<file path="src/rtl/cajero_pkg.sv">
// Shared definitions for the shared-account controller: FSM encoding,
// transaction type codes and default datapath widths.
package cajero_pkg;

  typedef enum logic [1:0] {
    IDLE     = 2'd0,
    LEER     = 2'd1,
    ESPERA   = 2'd2,
    ESCRIBIR = 2'd3
  } estado_t;

  localparam logic DEPOSITO = 1'b0;
  localparam logic RETIRO   = 1'b1;

  localparam int W_BAL_DEF   = 64;
  localparam int W_MONTO_DEF = 32;

endpackage

</file>
<file path="src/rtl/rr_arbitro.sv">
// Combinational round-robin picker: first asserted request at or after ptr,
// wrapping around. The rotating pointer lives in the parent.
module rr_arbitro #(
  parameter int N  = 4,
  parameter int IW = $clog2(N)
) (
  input  logic [N-1:0]  req,
  input  logic [IW-1:0] ptr,
  output logic [N-1:0]  grant,
  output logic [IW-1:0] id,
  output logic          valid
);

  always_comb begin
    logic [IW-1:0] idx;
    grant = '0;
    id    = '0;
    valid = 1'b0;
    idx   = '0;
    for (int k = 0; k < N; k++) begin
      idx = IW'((int'(ptr) + k) % N);
      if (!valid && req[idx]) begin
        grant[idx] = 1'b1;
        id         = idx;
        valid      = 1'b1;
      end
    end
  end

endmodule

</file>
<file path="src/rtl/arbitro_saldos.sv">
// Shared-account controller: grants one cashier terminal at a time and runs a
// read-check-write sequence on the external balance RAM before the next grant.
module arbitro_saldos
  import cajero_pkg::*;
#(
  parameter int N_TERM    = 4,
  parameter int N_CUENTAS = 16,
  parameter int W_BAL     = W_BAL_DEF,
  parameter int W_MONTO   = W_MONTO_DEF,
  localparam int AW       = $clog2(N_CUENTAS),
  localparam int IW       = $clog2(N_TERM)
) (
  input  logic                      clk,
  input  logic                      reset,
  input  logic                      habilitar,
  input  logic [N_TERM-1:0]         req,
  input  logic [N_TERM-1:0]         req_tipo,
  input  logic [N_TERM*AW-1:0]      req_cuenta,
  input  logic [N_TERM*W_MONTO-1:0] req_monto,
  output logic [N_TERM-1:0]         ack,
  output logic                      mem_rd_en,
  output logic [AW-1:0]             mem_addr,
  input  logic [W_BAL-1:0]          mem_rd_data,
  output logic                      mem_wr_en,
  output logic [W_BAL-1:0]          mem_wr_data,
  output logic                      resp_valid,
  output logic [IW-1:0]             resp_id,
  output logic [W_BAL-1:0]          resp_balance,
  output logic                      fondos_insuficientes,
  output logic                      desborde
);

  // Handshake: a terminal holds req (with stable tipo/cuenta/monto) until it
  // sees its one-cycle ack; the fields are latched at grant, so req may drop
  // in the ack cycle. Every output is a flop loaded from the state it follows,
  // so each state's strobes appear one cycle after that state.
  estado_t             state_q, state_d;
  logic [IW-1:0]       ptr_q, ptr_d, id_q, id_d;
  logic                tipo_q, tipo_d;
  logic [AW-1:0]       cuenta_q, cuenta_d;
  logic [W_MONTO-1:0]  monto_q, monto_d;

  logic [N_TERM-1:0]   ack_q, ack_d;
  logic                rd_en_q, rd_en_d, wr_en_q, wr_en_d;
  logic [AW-1:0]       addr_q, addr_d;
  logic [W_BAL-1:0]    wr_data_q, wr_data_d, rbal_q, rbal_d;
  logic                rv_q, rv_d, fi_q, fi_d, des_q, des_d;
  logic [IW-1:0]       rid_q, rid_d;

  logic [N_TERM-1:0]   arb_grant;
  logic [IW-1:0]       arb_id;
  logic                arb_valid;

  logic [W_BAL:0]      monto_ext, suma;
  logic [W_BAL-1:0]    resta;
  logic                sin_fondos;

  rr_arbitro #(.N(N_TERM), .IW(IW)) u_rr (
    .req   (req),
    .ptr   (ptr_q),
    .grant (arb_grant),
    .id    (arb_id),
    .valid (arb_valid)
  );

  // Carry-out of the widened sum flags an overflowing deposit.
  always_comb begin
    monto_ext                = '0;
    monto_ext[W_MONTO-1:0]   = monto_q;
    suma                     = {1'b0, mem_rd_data} + monto_ext;
    sin_fondos               = monto_ext[W_BAL-1:0] > mem_rd_data;
    resta                    = mem_rd_data - monto_ext[W_BAL-1:0];
  end

  always_comb begin
    state_d   = state_q;
    ptr_d     = ptr_q;
    id_d      = id_q;
    tipo_d    = tipo_q;
    cuenta_d  = cuenta_q;
    monto_d   = monto_q;
    ack_d     = '0;
    rd_en_d   = 1'b0;
    addr_d    = '0;
    wr_en_d   = 1'b0;
    wr_data_d = '0;
    rv_d      = 1'b0;
    rid_d     = '0;
    rbal_d    = '0;
    fi_d      = 1'b0;
    des_d     = 1'b0;
    case (state_q)
      IDLE: begin
        if (habilitar && arb_valid) begin
          id_d     = arb_id;
          tipo_d   = req_tipo[arb_id];
          cuenta_d = req_cuenta[arb_id*AW +: AW];
          monto_d  = req_monto[arb_id*W_MONTO +: W_MONTO];
          ack_d    = arb_grant;
          ptr_d    = (arb_id == IW'(N_TERM-1)) ? '0 : arb_id + 1'b1;
          state_d  = LEER;
        end
      end
      LEER: begin
        rd_en_d = 1'b1;
        addr_d  = cuenta_q;
        state_d = ESPERA;
      end
      ESPERA: begin
        state_d = ESCRIBIR;
      end
      ESCRIBIR: begin
        rv_d    = 1'b1;
        rid_d   = id_q;
        state_d = IDLE;
        case (tipo_q)
          DEPOSITO: begin
            if (suma[W_BAL]) begin
              des_d  = 1'b1;
              rbal_d = mem_rd_data;
            end else begin
              wr_en_d   = 1'b1;
              addr_d    = cuenta_q;
              wr_data_d = suma[W_BAL-1:0];
              rbal_d    = suma[W_BAL-1:0];
            end
          end
          RETIRO: begin
            if (sin_fondos) begin
              fi_d   = 1'b1;
              rbal_d = mem_rd_data;
            end else begin
              wr_en_d   = 1'b1;
              addr_d    = cuenta_q;
              wr_data_d = resta;
              rbal_d    = resta;
            end
          end
        endcase
      end
      default: state_d = IDLE;
    endcase
  end

  always_ff @(posedge clk or negedge reset) begin
    if (!reset) begin
      state_q   <= IDLE;
      ptr_q     <= '0;
      id_q      <= '0;
      tipo_q    <= 1'b0;
      cuenta_q  <= '0;
      monto_q   <= '0;
      ack_q     <= '0;
      rd_en_q   <= 1'b0;
      addr_q    <= '0;
      wr_en_q   <= 1'b0;
      wr_data_q <= '0;
      rv_q      <= 1'b0;
      rid_q     <= '0;
      rbal_q    <= '0;
      fi_q      <= 1'b0;
      des_q     <= 1'b0;
    end else begin
      state_q   <= state_d;
      ptr_q     <= ptr_d;
      id_q      <= id_d;
      tipo_q    <= tipo_d;
      cuenta_q  <= cuenta_d;
      monto_q   <= monto_d;
      ack_q     <= ack_d;
      rd_en_q   <= rd_en_d;
      addr_q    <= addr_d;
      wr_en_q   <= wr_en_d;
      wr_data_q <= wr_data_d;
      rv_q      <= rv_d;
      rid_q     <= rid_d;
      rbal_q    <= rbal_d;
      fi_q      <= fi_d;
      des_q     <= des_d;
    end
  end

  assign ack                  = ack_q;
  assign mem_rd_en            = rd_en_q;
  assign mem_addr             = addr_q;
  assign mem_wr_en            = wr_en_q;
  assign mem_wr_data          = wr_data_q;
  assign resp_valid           = rv_q;
  assign resp_id              = rid_q;
  assign resp_balance         = rbal_q;
  assign fondos_insuficientes = fi_q;
  assign desborde             = des_q;

endmodule

</file>
<file path="config.mk">
export PLATFORM = ihp-sg13g2
export DESIGN_NAME = arbitro_saldos
export DESIGN_NICKNAME = d
export VERILOG_FILES = /design/src/rtl/cajero_pkg.sv /design/src/rtl/rr_arbitro.sv /design/src/rtl/arbitro_saldos.sv
export SDC_FILE = /design/constraint.sdc
export NUM_CORES = 1
export LEC_CHECK = 0
export ABC_CLOCK_PERIOD_IN_PS = 6020
export BUFFER_PORTS_ARGS = -buffer_cell sg13g2_buf_1
export CAP_MARGIN = 20
export CORE_MARGIN = 24
export CORE_UTILIZATION = 60
export CTS_CLUSTER_SIZE = 7
export DETAILED_ROUTE_END_ITERATION = 8
export GPL_TIMING_DRIVEN = 0
export MAX_ROUTING_LAYER = Metal4
export PLACE_DENSITY = 0.88
export SETUP_SLACK_MARGIN = 0.1
export SLEW_MARGIN = 5
export SYNTH_ARGS = -nofsm -noshare
export SYNTH_HDL_FRONTEND = slang
export SYNTH_SLANG_ARGS = --single-unit
</file>
<file path="constraint.sdc">
create_clock -name clk -period 6.02 [get_ports clk]
set_clock_uncertainty 0.2 [all_clocks]
set_input_delay 0 -clock clk [delete_from_list [all_inputs] [get_ports clk]]
set_output_delay 0 -clock clk [all_outputs]
set_load 0.05 [all_outputs]
</file>
==> results of run 1 <==
[layer usage]
metal | GRT usage | up-vias
Metal4 | 0.0615 | 0
Metal2 | 0.455 | 8343
Metal5 | - | -
Metal3 | 0.253 | 2134
Metal1 | - | 7501
[worst paths after layout]
check                                              from                          to  depth (start not counted)
worst max-delay path            monto_q[18]$_DFFE_PN0P_   mem_wr_data[41]$_DFF_PN0_                         21
worst min-delay path                    mem_rd_data[29]  resp_balance[29]$_DFF_PN0_                          3
worst max register to register  monto_q[18]$_DFFE_PN0P_   mem_wr_data[41]$_DFF_PN0_                         21
worst min register to register  cuenta_q[3]$_DFFE_PN0P_       mem_addr[3]$_DFF_PN0_                          1
max in group asynchronous                         reset   mem_wr_data[49]$_DFF_PN0_                          7
min in group asynchronous                         reset   mem_wr_data[16]$_DFF_PN0_                          3
[logic make-up after synthesis]
| logic type | Yosys count | synth area share |
|---|---|---|
| buf+inv | 311 | 0.110 |
| mux | 63 | 0.0748 |
| xor+xnor | 63 | 0.0360 |
| simple gates | 687 | 0.248 |
| compound gates | 416 | 0.173 |
| flops | 186 | 0.359 |
[sequential cells by signal (all words and copies together), names as in the netlist]
| register | flops |
|---|---|
| desborde | 1 |
| mem_wr_en | 1 |
| resp_valid | 1 |
| mem_rd_en | 1 |
| ack | 4 |
| monto_q | 32 |
| fondos_insuficientes | 1 |
| id_q | 2 |
| mem_addr | 4 |
| tipo_q | 1 |
| resp_id | 2 |
| cuenta_q | 4 |
| state_q | 2 |
| resp_balance | 64 |
| ptr_q | 2 |
| mem_wr_data | 64 |
[area by class of cell]
class                      count  area (um2)  share of cell area
buffer                       223        2310              0.0700
clock buffer                  49        1500              0.0457
clock inverter                 6        32.7            0.000992
inverter                      88         484              0.0147
multi-input combinational   1229       13500               0.411
sequential                   186        9110               0.277
timing repair buffer         601        5970               0.181
[synthesized netlist by cell type (all sizes together), types with 46 or more instances]
library cell and instances:
buf 223, dfrbpq 186, nand2 151, o21ai 146
a21oi 120, nor2 112, inv 88, nor3 71
nand3 69, a21o 63, nand2b 47, a221oi 46
and2 46
[through the flow]
step / hold slack, ns / worst slack (ns) / power, W / area, um2 / instances
after CTS: 0.00132 / 2.30 / 0.00721 / 32900 / 2382
after detailed placement: -0.00748 / 2.51 / 0.00578 / 28500 / 2150
after global placement: -0.00914 / 1.35 / 0.00560 / 27600 / 2025
after global routing: 0.00765 / 1.96 / 0.00774 / 32900 / 2382
after floorplan: -0.103 / 3.77 / 0.00485 / 25400 / 1726
final: 0.0248 / 2.04 / 0.00751 / 32900 / 2382
[power groups by stage]
stage,registers [W],logic (W),clock network (W)
3_3_place_gp,0.00243,0.00316,0
3_5_place_dp,0.00242,0.00336,0
2_1_floorplan,0.00293,0.00192,0
5_1_grt,0.00245,0.00401,0.00128
6_report,0.00243,0.00385,0.00123
4_1_cts,0.00241,0.00361,0.00120
[tightest hold or removal path: stages]
cell and delay [ns]:
sg13g2_dlygate4sd3_1 0.36, sg13g2_buf_1 0.09, sg13g2_a21o_1 0.12
==> results.py, run 1 <==
metrics = {
    "synthesis": {
        "post_synthesis_cell_area_um2": 25400,
        "synth_top_area_cell": "sg13g2_dfrbpq_1",
        "synth_top_area_share": 0.359,
        "synth_seq_cells": 186,
        "netlist-cell-type-count": 40,
        "synth_area_per_cell_um2": 14.7,
        "ys_warns": 1,
        "ys_dominant_reg_cell": "sg13g2_dfrbpq_1",
        "synth_sequential_area_ratio": 0.359,
        "biggest_area_contributors_in_the_synthesized_netlist": "sg13g2_dfrbpq_1 36%, sg13g2_mux4_1 5.7%, sg13g2_o21ai_1 5.2%",
        "syn_inst": 1726,
        "synthesis.nets": 1945,
    },
    "route": {
        "num_vias": 18000,
        "dr.pass1.iters": 5,
        "detailed_route_drc_error_count": 0,
        "maxUsedRoutingLayer": "Metal4",
        "wire_per_inst_um": 39.3,
        "postRouteWirelength_um": 93500,
        "drt.antenna.violating_nets": 0,
        "wl_metal4_um": 17200,
        "via_per_inst": 7.55,
        "dr_wl_metal3_um": 36900,
        "drtIter0Drc": 2148,
        "wl_metal2_um": 39400,
    },
    "timing": {
        "relSlewSlack": 0.810,
        "finalSetupTns_ns": 0,
        "unrepaired_setup_endpoints_after_global_routing": "no",
        "number_of_endpoints_with_negative_hold_slack_in_the_final_report": 0,
        "timing.final.crit_period_ns": 3.98,
        "final.period_utilization": 0.661,
        "drv_slew": 0,
        "setup_viol_count_final": 0,
        "timing.fmax_ghz": 0.251,
        "fanout_violations": 1,
        "max_slew.worst_pin.slew_ns": 0.477,
    },
    "global_route": {
        "grt_pass1_wl_um": 135000,
        "grt_remaining_overflow": 0,
        "antenna_found_initial": 0,
        "grt_max_degree": 17,
        "grt_util_all_layers": 0.256,
        "number_of_global_route_vias_before_repair": 16500,
    },
    "power_and_ir_drop": {
        "power_per_cell_area_nw_per_um2": 228,
        "power.sequential.fraction": 0.324,
        "peakVddDrop_v": 0.00544,
        "net_switching_power_of_the_design_w": 0.00296,
        "leak_pwr_nw": 827,
        "power_switching_share": 0.394,
        "clock_power_share": 0.164,
        "logic_pwr_share": 0.512,
        "internal-power_w": 0.00455,
    },
    "finish": {
        "mostFrequentLayoutCell": "sg13g2_buf_1",
        "n_antenna_cell": 0,
        "num-fill-cells": 1459,
        "finalCoreUtilization": 0.800,
        "area_growth_syn_to_layout_pct": 29.5,
        "layout.cells.most_common_list": "531 x sg13g2_buf_1, 186 x sg13g2_dfrbpq_1, 177 x sg13g2_dlygate4sd3_1, 148 x sg13g2_nand2_1, 146 x sg13g2_o21ai_1",
        "share_of_post_route_cells_with_drive_strength_above_1": 0.0848,
        "layout.nets": 2597,
    },
    "worst_setup_path": {
        "critical-path-top-delay-family": "buffers and inverters",
        "worstPathBufferInverterCount": 10,
        "worst_setup_path_end_kind": "flop",
        "critical-path-max-stage-delay_ns": 0.41,
        "cp_cell_sequence": "buf_8 -> buf_1 -> xnor2_1 -> nand4_1 -> or2_1 -> a21o_1 -> nand3_1 -> buf_2 -> o21ai_1 -> buf_2 -> a21oi_2 -> buf_8 -> buf_1 -> nand2_2 -> buf_8 -> buf_1 -> o21ai_1 -> a22oi_1 -> dlygate4sd3_1 -> nand2_1 -> dlygate4sd3_1",
        "critPathMaxFanout": 8,
        "start_kind": "flop",
        "cp.arrival_ns": 4.05,
        "worst-r2r-setup-slack_ns": 2.04,
        "worstPathRequired_ns": 6.09,
        "cpMaxStageDelayCell": "sg13g2_dlygate4sd3_1",
        "worst-setup-path-type": "flop to flop",
    },
    "clock_network": {
        "clock-sinks": 186,
        "cts_root_buffer": "sg13g2_buf_8",
        "cts.repair.resized": 0,
        "hold_buffers": 177,
        "clock_latency_at_the_later_pin_of_the_worst_skew_pair_ns": 0.39,
        "worst_setup_hold_path_clk_slew_ns": 0.04,
        "cts_tree": "built",
        "h-tree-depth": 5,
        "cts.repair_timing.setup_buffer_count": 0,
        "cts_made_buffers": 49,
        "cts.path.max_buffers": 3,
    },
    "placed_design": {
        "numPortBuffers": 299,
        "place.detailed.hpwl_um": 62300,
        "globalplace.congestion": 0.781,
    },
    "status": {
        "status": "finished, violations left",
        "failed_checks": "fanout limit",
    },
    "job": {
        "drv.max_cap_violation_count": 0,
    },
    "die": {
        "floorplan.die_area_um2": 64400,
        "top_level_ports": 362,
        "start_util": 0.618,
        "die-width_um": 254,
        "fp-row-count": 53,
        "vertical_die_dimension_um": 254,
        "nWellTaps": 0,
        "fp.coreArea_um2": 41200,
    },
    "min_path": {
        "min_path_type": "input port to flop",
    },
}
No activity file was read; power rests on OpenSTA's default activity.
==> run 2: changes to the inputs <==
--- a/config.mk
+++ b/config.mk
@@ -5,16 +5,16 @@
 export SDC_FILE = /design/constraint.sdc
 export NUM_CORES = 1
 export LEC_CHECK = 0
-export ABC_CLOCK_PERIOD_IN_PS = 6020
+export ABC_CLOCK_PERIOD_IN_PS = 3800
 export BUFFER_PORTS_ARGS = -buffer_cell sg13g2_buf_1
 export CAP_MARGIN = 20
 export CORE_MARGIN = 24
-export CORE_UTILIZATION = 60
+export CORE_UTILIZATION = 57
 export CTS_CLUSTER_SIZE = 7
 export DETAILED_ROUTE_END_ITERATION = 8
 export GPL_TIMING_DRIVEN = 0
 export MAX_ROUTING_LAYER = Metal4
-export PLACE_DENSITY = 0.88
+export PLACE_DENSITY = 0.84
 export SETUP_SLACK_MARGIN = 0.1
 export SLEW_MARGIN = 5
 export SYNTH_ARGS = -nofsm -noshare
==> constraint.sdc (replaced) <==
create_clock -name clk -period 3.8 [get_ports clk]
set_clock_uncertainty 0.2 [all_clocks]
set_input_delay 0 -clock clk [delete_from_list [all_inputs] [get_ports clk]]
set_output_delay 0 -clock clk [all_outputs]
set_load 0.05 [all_outputs]
==> run 2 against run 1 <==
Effect of this change:
- the flow still finishes with violations (fanout limit)
- non-clock buffer count increased by 4
- global-route usage fell by 2.2 points
- register-to-register slack got worse by 1.9 ns
- first-iteration DRC count decreased by 8.8%
- worst hold slack improved by 0.015 ns
- via count decreased by 4.4%
- power up 56%
- die area increased by 4.3%
- wire length fell by 5.6%
- critical path depth fell by 1
- clock-buffer cell count unchanged
- final area rose by 0.17%
- highest routed layer unchanged
==> results.py, run 2 (synthesized netlist as in run 1, its figures left out) <==
metrics = {
    "status": {
        "status": "finished, violations left",
        "failed_checks": "fanout limit",
    },
    "clock_network": {
        "cts_made_buffers": 49,
        "cts_root_buffer": "sg13g2_buf_8",
        "cts.path.max_buffers": 3,
        "clock-sinks": 186,
        "cts_tree": "built",
        "clock_latency_at_the_later_pin_of_the_worst_skew_pair_ns": 0.38,
        "worst_setup_hold_path_clk_slew_ns": 0.03,
        "h-tree-depth": 5,
    },
    "worst_setup_path": {
        "critPathMaxFanout": 8,
        "worst-setup-path-type": "flop to flop",
        "worst_setup_path_end_kind": "flop",
        "worstPathRequired_ns": 3.85,
        "cp.arrival_ns": 3.67,
        "start_kind": "flop",
    },
    "timing": {
        "timing.fmax_ghz": 0.277,
        "fanout_violations": 1,
        "unrepaired_setup_endpoints_after_global_routing": "yes",
        "finalSetupTns_ns": 0,
        "drv_slew": 0,
        "number_of_endpoints_with_negative_hold_slack_in_the_final_report": 0,
        "max_slew.worst_pin.slew_ns": 0.494,
        "timing.final.crit_period_ns": 3.61,
        "final.period_utilization": 0.950,
        "setup_viol_count_final": 0,
        "relSlewSlack": 0.803,
    },
    "global_route": {
        "grt_max_degree": 17,
        "grt_pass1_wl_um": 128000,
        "grt_util_all_layers": 0.234,
        "antenna_found_initial": 0,
        "grt_remaining_overflow": 0,
        "number_of_global_route_vias_before_repair": 16100,
    },
    "die": {
        "nWellTaps": 0,
        "start_util": 0.580,
        "die-width_um": 259,
        "fp.coreArea_um2": 43800,
        "vertical_die_dimension_um": 259,
        "top_level_ports": 362,
        "fp-row-count": 55,
        "floorplan.die_area_um2": 67200,
    },
    "route": {
        "dr.pass1.iters": 5,
        "postRouteWirelength_um": 88300,
        "drtIter0Drc": 1960,
        "drt.antenna.violating_nets": 0,
        "wire_per_inst_um": 37.0,
        "detailed_route_drc_error_count": 0,
        "num_vias": 17200,
        "via_per_inst": 7.20,
    },
    "power_and_ir_drop": {
        "power_switching_share": 0.386,
        "power.sequential.fraction": 0.327,
        "logic_pwr_share": 0.509,
        "clock_power_share": 0.164,
        "net_switching_power_of_the_design_w": 0.00452,
        "leak_pwr_nw": 971,
        "power_per_cell_area_nw_per_um2": 356,
        "internal-power_w": 0.00720,
        "peakVddDrop_v": 0.00977,
    },
    "placed_design": {
        "globalplace.congestion": 0.766,
        "placedInstanceArea_um2": 28500,
        "numPortBuffers": 299,
        "place.detailed.hpwl_um": 61000,
    },
    "finish": {
        "mostFrequentLayoutCell": "sg13g2_buf_1",
        "final_design_area_no_fill_um2": 33000,
        "n_antenna_cell": 0,
        "share_of_post_route_cells_with_drive_strength_above_1": 0.0863,
        "layout.nets": 2601,
        "layout.cells.most_common_list": "529 x sg13g2_buf_1, 186 x sg13g2_dfrbpq_1, 179 x sg13g2_dlygate4sd3_1, 148 x sg13g2_nand2_1, 146 x sg13g2_o21ai_1",
        "area_growth_syn_to_layout_pct": 29.7,
    },
    "min_path": {
        "min_path_type": "input port to flop",
    },
    "job": {
        "drv.max_cap_violation_count": 0,
    },
}
-- run 2: cell types whose count changed in the layout (fill, tap and decap cells not counted) --
cell,previous run,this run
sg13g2_dlygate4sd3_1,177,179
sg13g2_buf_2,67,71
sg13g2_buf_1,531,529
-- run 2: timing repair --
action                                 CTS  global route
resized for setup                        0             4
hold buffers                           179             0
endpoints found under the hold margin  173             0
setup endpoints to repair                0            32
setup buffers                            0             4
-- run 2: worst paths after layout --
path | from | depth (start not counted) | slack [ns] | end
min in group asynchronous | reset | 3 | 0.28 | tipo_q$_DFFE_PN0P_
min reg2reg | id_q[1]$_DFFE_PN0P_ | 1 | 0.09 | resp_id[1]$_DFF_PN0_
min | mem_rd_data[24] | 3 | 0.04 | resp_balance[24]$_DFF_PN0_
max | monto_q[14]$_DFFE_PN0P_ | 20 | 0.19 | mem_wr_data[60]$_DFF_PN0_
max reg2reg | monto_q[14]$_DFFE_PN0P_ | 20 | 0.19 | mem_wr_data[60]$_DFF_PN0_
max in group asynchronous | reset | 7 | 2.26 | resp_balance[35]$_DFF_PN0_
-- run 2: cell type report --
type,instances,area (um2)
inverters,88,484
clock buffers,49,1500
plain buffers,223,2310
multi-input cells,1229,13500
repair buffers,605,6020
fillers,1764,10800
clock inverters,6,32.7
flip-flops and latches,186,9110
-- run 2: power by group through the flow --
stage               logic, W  clock network (W)  registers (W)
finish               0.00597            0.00193        0.00383
global route         0.00629            0.00202        0.00387
CTS                  0.00568            0.00190        0.00381
detailed placement   0.00531                  0        0.00383
global placement     0.00503                  0        0.00385
floorplan            0.00304                  0        0.00464
-- run 2: critical path: stages, from the launching register on --
cell	delay [ns]
sg13g2_dfrbpq_1	0.17
sg13g2_buf_4	0.09
sg13g2_buf_1	0.22
sg13g2_xor2_1	0.20
sg13g2_or4_1	0.21
sg13g2_buf_4	0.10
sg13g2_or2_1	0.10
sg13g2_a21o_1	0.14
sg13g2_nand3_1	0.06
sg13g2_buf_2	0.10
sg13g2_o21ai_1	0.06
sg13g2_buf_2	0.12
sg13g2_a21oi_2	0.12
sg13g2_buf_4	0.15
sg13g2_buf_2	0.16
sg13g2_buf_2	0.12
sg13g2_buf_1	0.18
sg13g2_nand4_1	0.16
sg13g2_dlygate4sd3_1	0.43
sg13g2_nand2_1	0.04
sg13g2_dlygate4sd3_1	0.36
-- run 2: through the flow --
stage | total power, W | worst slack (ns) | util | std cells | hold WS, ns
floorplan | 0.00768 | 1.55 | - | 1726 | -0.103
finish | 0.0117 | 0.189 | 0.753 | 2386 | 0.0400
CTS | 0.0114 | 0.124 | 0.752 | 2382 | 0.00583
global route | 0.0122 | 0.0808 | 0.753 | 2386 | 0.0143
detailed placement | 0.00914 | 0.267 | 0.650 | 2148 | 0.00295
global placement | 0.00888 | -0.918 | 0.630 | 2025 | -0.00860
-- run 2: layer usage --
| metal | share of wire | GRT usage | wire length, um |
|---|---|---|---|
| Metal2 | 0.45 | 0.426 | 40000 |
| Metal3 | 0.41 | 0.240 | 35900 |
| Metal4 | 0.14 | 0.0340 | 12400 |
| Metal5 | 0 | - | 0 |
==> run 3: changes to the inputs <==
--- a/config.mk
+++ b/config.mk
@@ -5,7 +5,7 @@
 export SDC_FILE = /design/constraint.sdc
 export NUM_CORES = 1
 export LEC_CHECK = 0
-export ABC_CLOCK_PERIOD_IN_PS = 3800
+export ABC_CLOCK_PERIOD_IN_PS = 3700
 export BUFFER_PORTS_ARGS = -buffer_cell sg13g2_buf_1
 export CAP_MARGIN = 20
 export CORE_MARGIN = 24
==> constraint.sdc (replaced) <==
create_clock -name clk -period 3.7 [get_ports clk]
set_clock_uncertainty 0.2 [all_clocks]
set_input_delay 0 -clock clk [delete_from_list [all_inputs] [get_ports clk]]
set_output_delay 0 -clock clk [all_outputs]
set_load 0.05 [all_outputs]
==> run 3 against run 2 <==
Effect of this change:
- the run still ends with fanout limit unresolved
- first-iteration DRC count decreased by 6.1%
- flip-flop and latch count unchanged
- sequential share of layout area about the same
- register-to-register slack got worse by 0.02 ns
- via count decreased by 0.25%
- die area unchanged
- clock power increased by 3%
- power increased by 2.6%
- clock-buffer cell count unchanged
- worst hold slack got worse by 0.0033 ns
- sequential power increased by 3%
- critical path type unchanged
==> results.py, run 3 (synthesized netlist as in run 1, its figures left out) <==
metrics = {
    "placed_design": {
        "globalplace.congestion": 0.766,
        "numPortBuffers": 299,
        "place.detailed.hpwl_um": 61000,
        "placedInstanceArea_um2": 28500,
        "place_ws_ns": 0.167,
    },
    "min_path": {
        "min_path_type": "input port to flop",
    },
    "clock_network": {
        "cts_root_buffer": "sg13g2_buf_8",
        "clock-sinks": 186,
        "worst_setup_hold_path_clk_slew_ns": 0.03,
        "cts_made_buffers": 49,
        "clock_latency_at_the_later_pin_of_the_worst_skew_pair_ns": 0.38,
        "cts_tree": "built",
        "h-tree-depth": 5,
        "cts.path.max_buffers": 3,
    },
    "finish": {
        "mostFrequentLayoutCell": "sg13g2_buf_1",
        "sequential_cell_area_um2": 9110,
        "layout.nets": 2600,
        "final_design_area_no_fill_um2": 33000,
        "num-fill-cells": 1769,
        "layout.cells.most_common_list": "525 x sg13g2_buf_1, 186 x sg13g2_dfrbpq_1, 177 x sg13g2_dlygate4sd3_1, 148 x sg13g2_nand2_1, 146 x sg13g2_o21ai_1",
        "share_of_post_route_cells_with_drive_strength_above_1": 0.0885,
        "area_growth_syn_to_layout_pct": 29.7,
        "n_antenna_cell": 0,
        "multi_input_area_um2": 13500,
    },
    "timing": {
        "unrepaired_setup_endpoints_after_global_routing": "no",
        "drv_slew": 0,
        "timing.fmax_ghz": 0.283,
        "fanout_violations": 1,
        "setup_slack_ns": 0.171,
        "relSlewSlack": 0.809,
        "finalSetupTns_ns": 0,
        "finalHoldWorstSlack_ns": 0.0367,
        "final.period_utilization": 0.954,
        "number_of_endpoints_with_negative_hold_slack_in_the_final_report": 0,
        "max_slew.worst_pin.slew_ns": 0.479,
        "timing.final.crit_period_ns": 3.53,
        "setup_viol_count_final": 0,
    },
    "global_route": {
        "grt_max_degree": 17,
        "antenna_found_initial": 0,
        "number_of_global_route_vias_before_repair": 16200,
        "grt_util_all_layers": 0.234,
        "grt_pass1_wl_um": 128000,
        "grt_remaining_overflow": 0,
    },
    "worst_setup_path": {
        "critical-path-max-stage-delay_ns": 0.38,
        "cpMaxStageDelayCell": "sg13g2_dlygate4sd3_1",
        "start_kind": "flop",
        "cp_cell_sequence": "buf_8 -> buf_1 -> a21oi_2 -> a221oi_1 -> a221oi_1 -> buf_4 -> nand3b_1 -> and4_1 -> buf_4 -> a21oi_2 -> nor3_2 -> buf_8 -> buf_2 -> buf_4 -> buf_1 -> a221oi_1 -> nor3_1 -> a21o_1 -> dlygate4sd3_1",
        "worst-setup-path-type": "flop to flop",
        "cp.arrival_ns": 3.58,
        "worstPathRequired_ns": 3.75,
        "critPathMaxFanout": 8,
        "worst_setup_path_end_kind": "flop",
    },
    "die": {
        "die-width_um": 259,
        "top_level_ports": 362,
        "floorplan.die_area_um2": 67200,
        "start_util": 0.580,
        "nWellTaps": 0,
        "fp.coreArea_um2": 43800,
        "vertical_die_dimension_um": 259,
        "fp-row-count": 55,
    },
    "power_and_ir_drop": {
        "power_per_cell_area_nw_per_um2": 365,
        "leak_pwr_nw": 971,
        "peakVddDrop_v": 0.00797,
    },
    "status": {
        "status": "finished, violations left",
        "failed_checks": "fanout limit",
    },
    "route": {
        "drtIter0Drc": 1840,
        "dr.pass1.iters": 5,
        "num_vias": 17100,
        "detailed_route_drc_error_count": 0,
        "postRouteWirelength_um": 88300,
        "drt.antenna.violating_nets": 0,
        "via_per_inst": 7.19,
        "wire_per_inst_um": 37.0,
    },
    "job": {
        "drv.max_cap_violation_count": 0,
    },
}
==> run 3: cell count changes in the layout (fill, tap and decap cells not counted) <==
cell                  change
sg13g2_buf_1              -4
sg13g2_dlygate4sd3_1      -2
sg13g2_buf_2              +5
==> run 3: repair_timing <==
action,in CTS,in global routing
gates resized for setup,0,9
endpoints found under the setup margin,0,52
hold endpoints to repair,173,0
setup buffers,0,5
hold buffers,177,0
==> run 3: worst max-delay path: cells and delay by family, from the launching register on <==
family                 cells  cell delay (ns)
AOI/OAI and AO/OA          6             0.86
buffers and inverters      9             1.57
DFF                        1             0.19
and+or+nand+nor            4             0.59
==> run 3: power by group <==
group,switching (W),internal [W]
registers,0.000155,0.00379
logic,0.00380,0.00232
clock network,0.000687,0.00129
total,0.00464,0.00739
==> run 3: worst paths after layout <==
kind	from	to	slack, ns	cells past startpoint
min in group asynchronous	reset	tipo_q$_DFFE_PN0P_	0.27	3
worst min-delay path	mem_rd_data[24]	resp_balance[24]$_DFF_PN0_	0.04	3
worst max register to register	monto_q[0]$_DFFE_PN0P_	resp_balance[6]$_DFF_PN0_	0.17	19
worst min register to register	id_q[0]$_DFFE_PN0P_	resp_id[0]$_DFF_PN0_	0.09	1
worst max-delay path	monto_q[0]$_DFFE_PN0P_	resp_balance[6]$_DFF_PN0_	0.17	19
max in group asynchronous	reset	resp_balance[35]$_DFF_PN0_	2.19	7
==> run 3: layer usage <==
metal	track usage	vias to the layer above	wire, um
Metal5	-	-	0
Metal4	0.0346	0	13300
Metal3	0.241	1678	36000
Metal2	0.426	7959	39000
Metal1	-	7505	-
==> run 3: area by class of cell <==
| cell class | count | share of cell area |
|---|---|---|
| multi-input combinational | 1229 | 0.410 |
| sequential | 186 | 0.276 |
| timing repair buffer | 604 | 0.182 |
| buffer | 223 | 0.0700 |
| clock buffer | 49 | 0.0456 |
| inverter | 88 | 0.0147 |
| clock inverter | 6 | 0.000991 |
==> run 3: through the flow <==
stage / power (W) / util / std cells
final: 0.0120 / 0.752 / 2385
after CTS: 0.0117 / 0.751 / 2380
after floorplan: 0.00789 / - / 1726
after global placement: 0.00912 / 0.630 / 2025
after detailed placement: 0.00939 / 0.650 / 2148
after global routing: 0.0125 / 0.752 / 2385
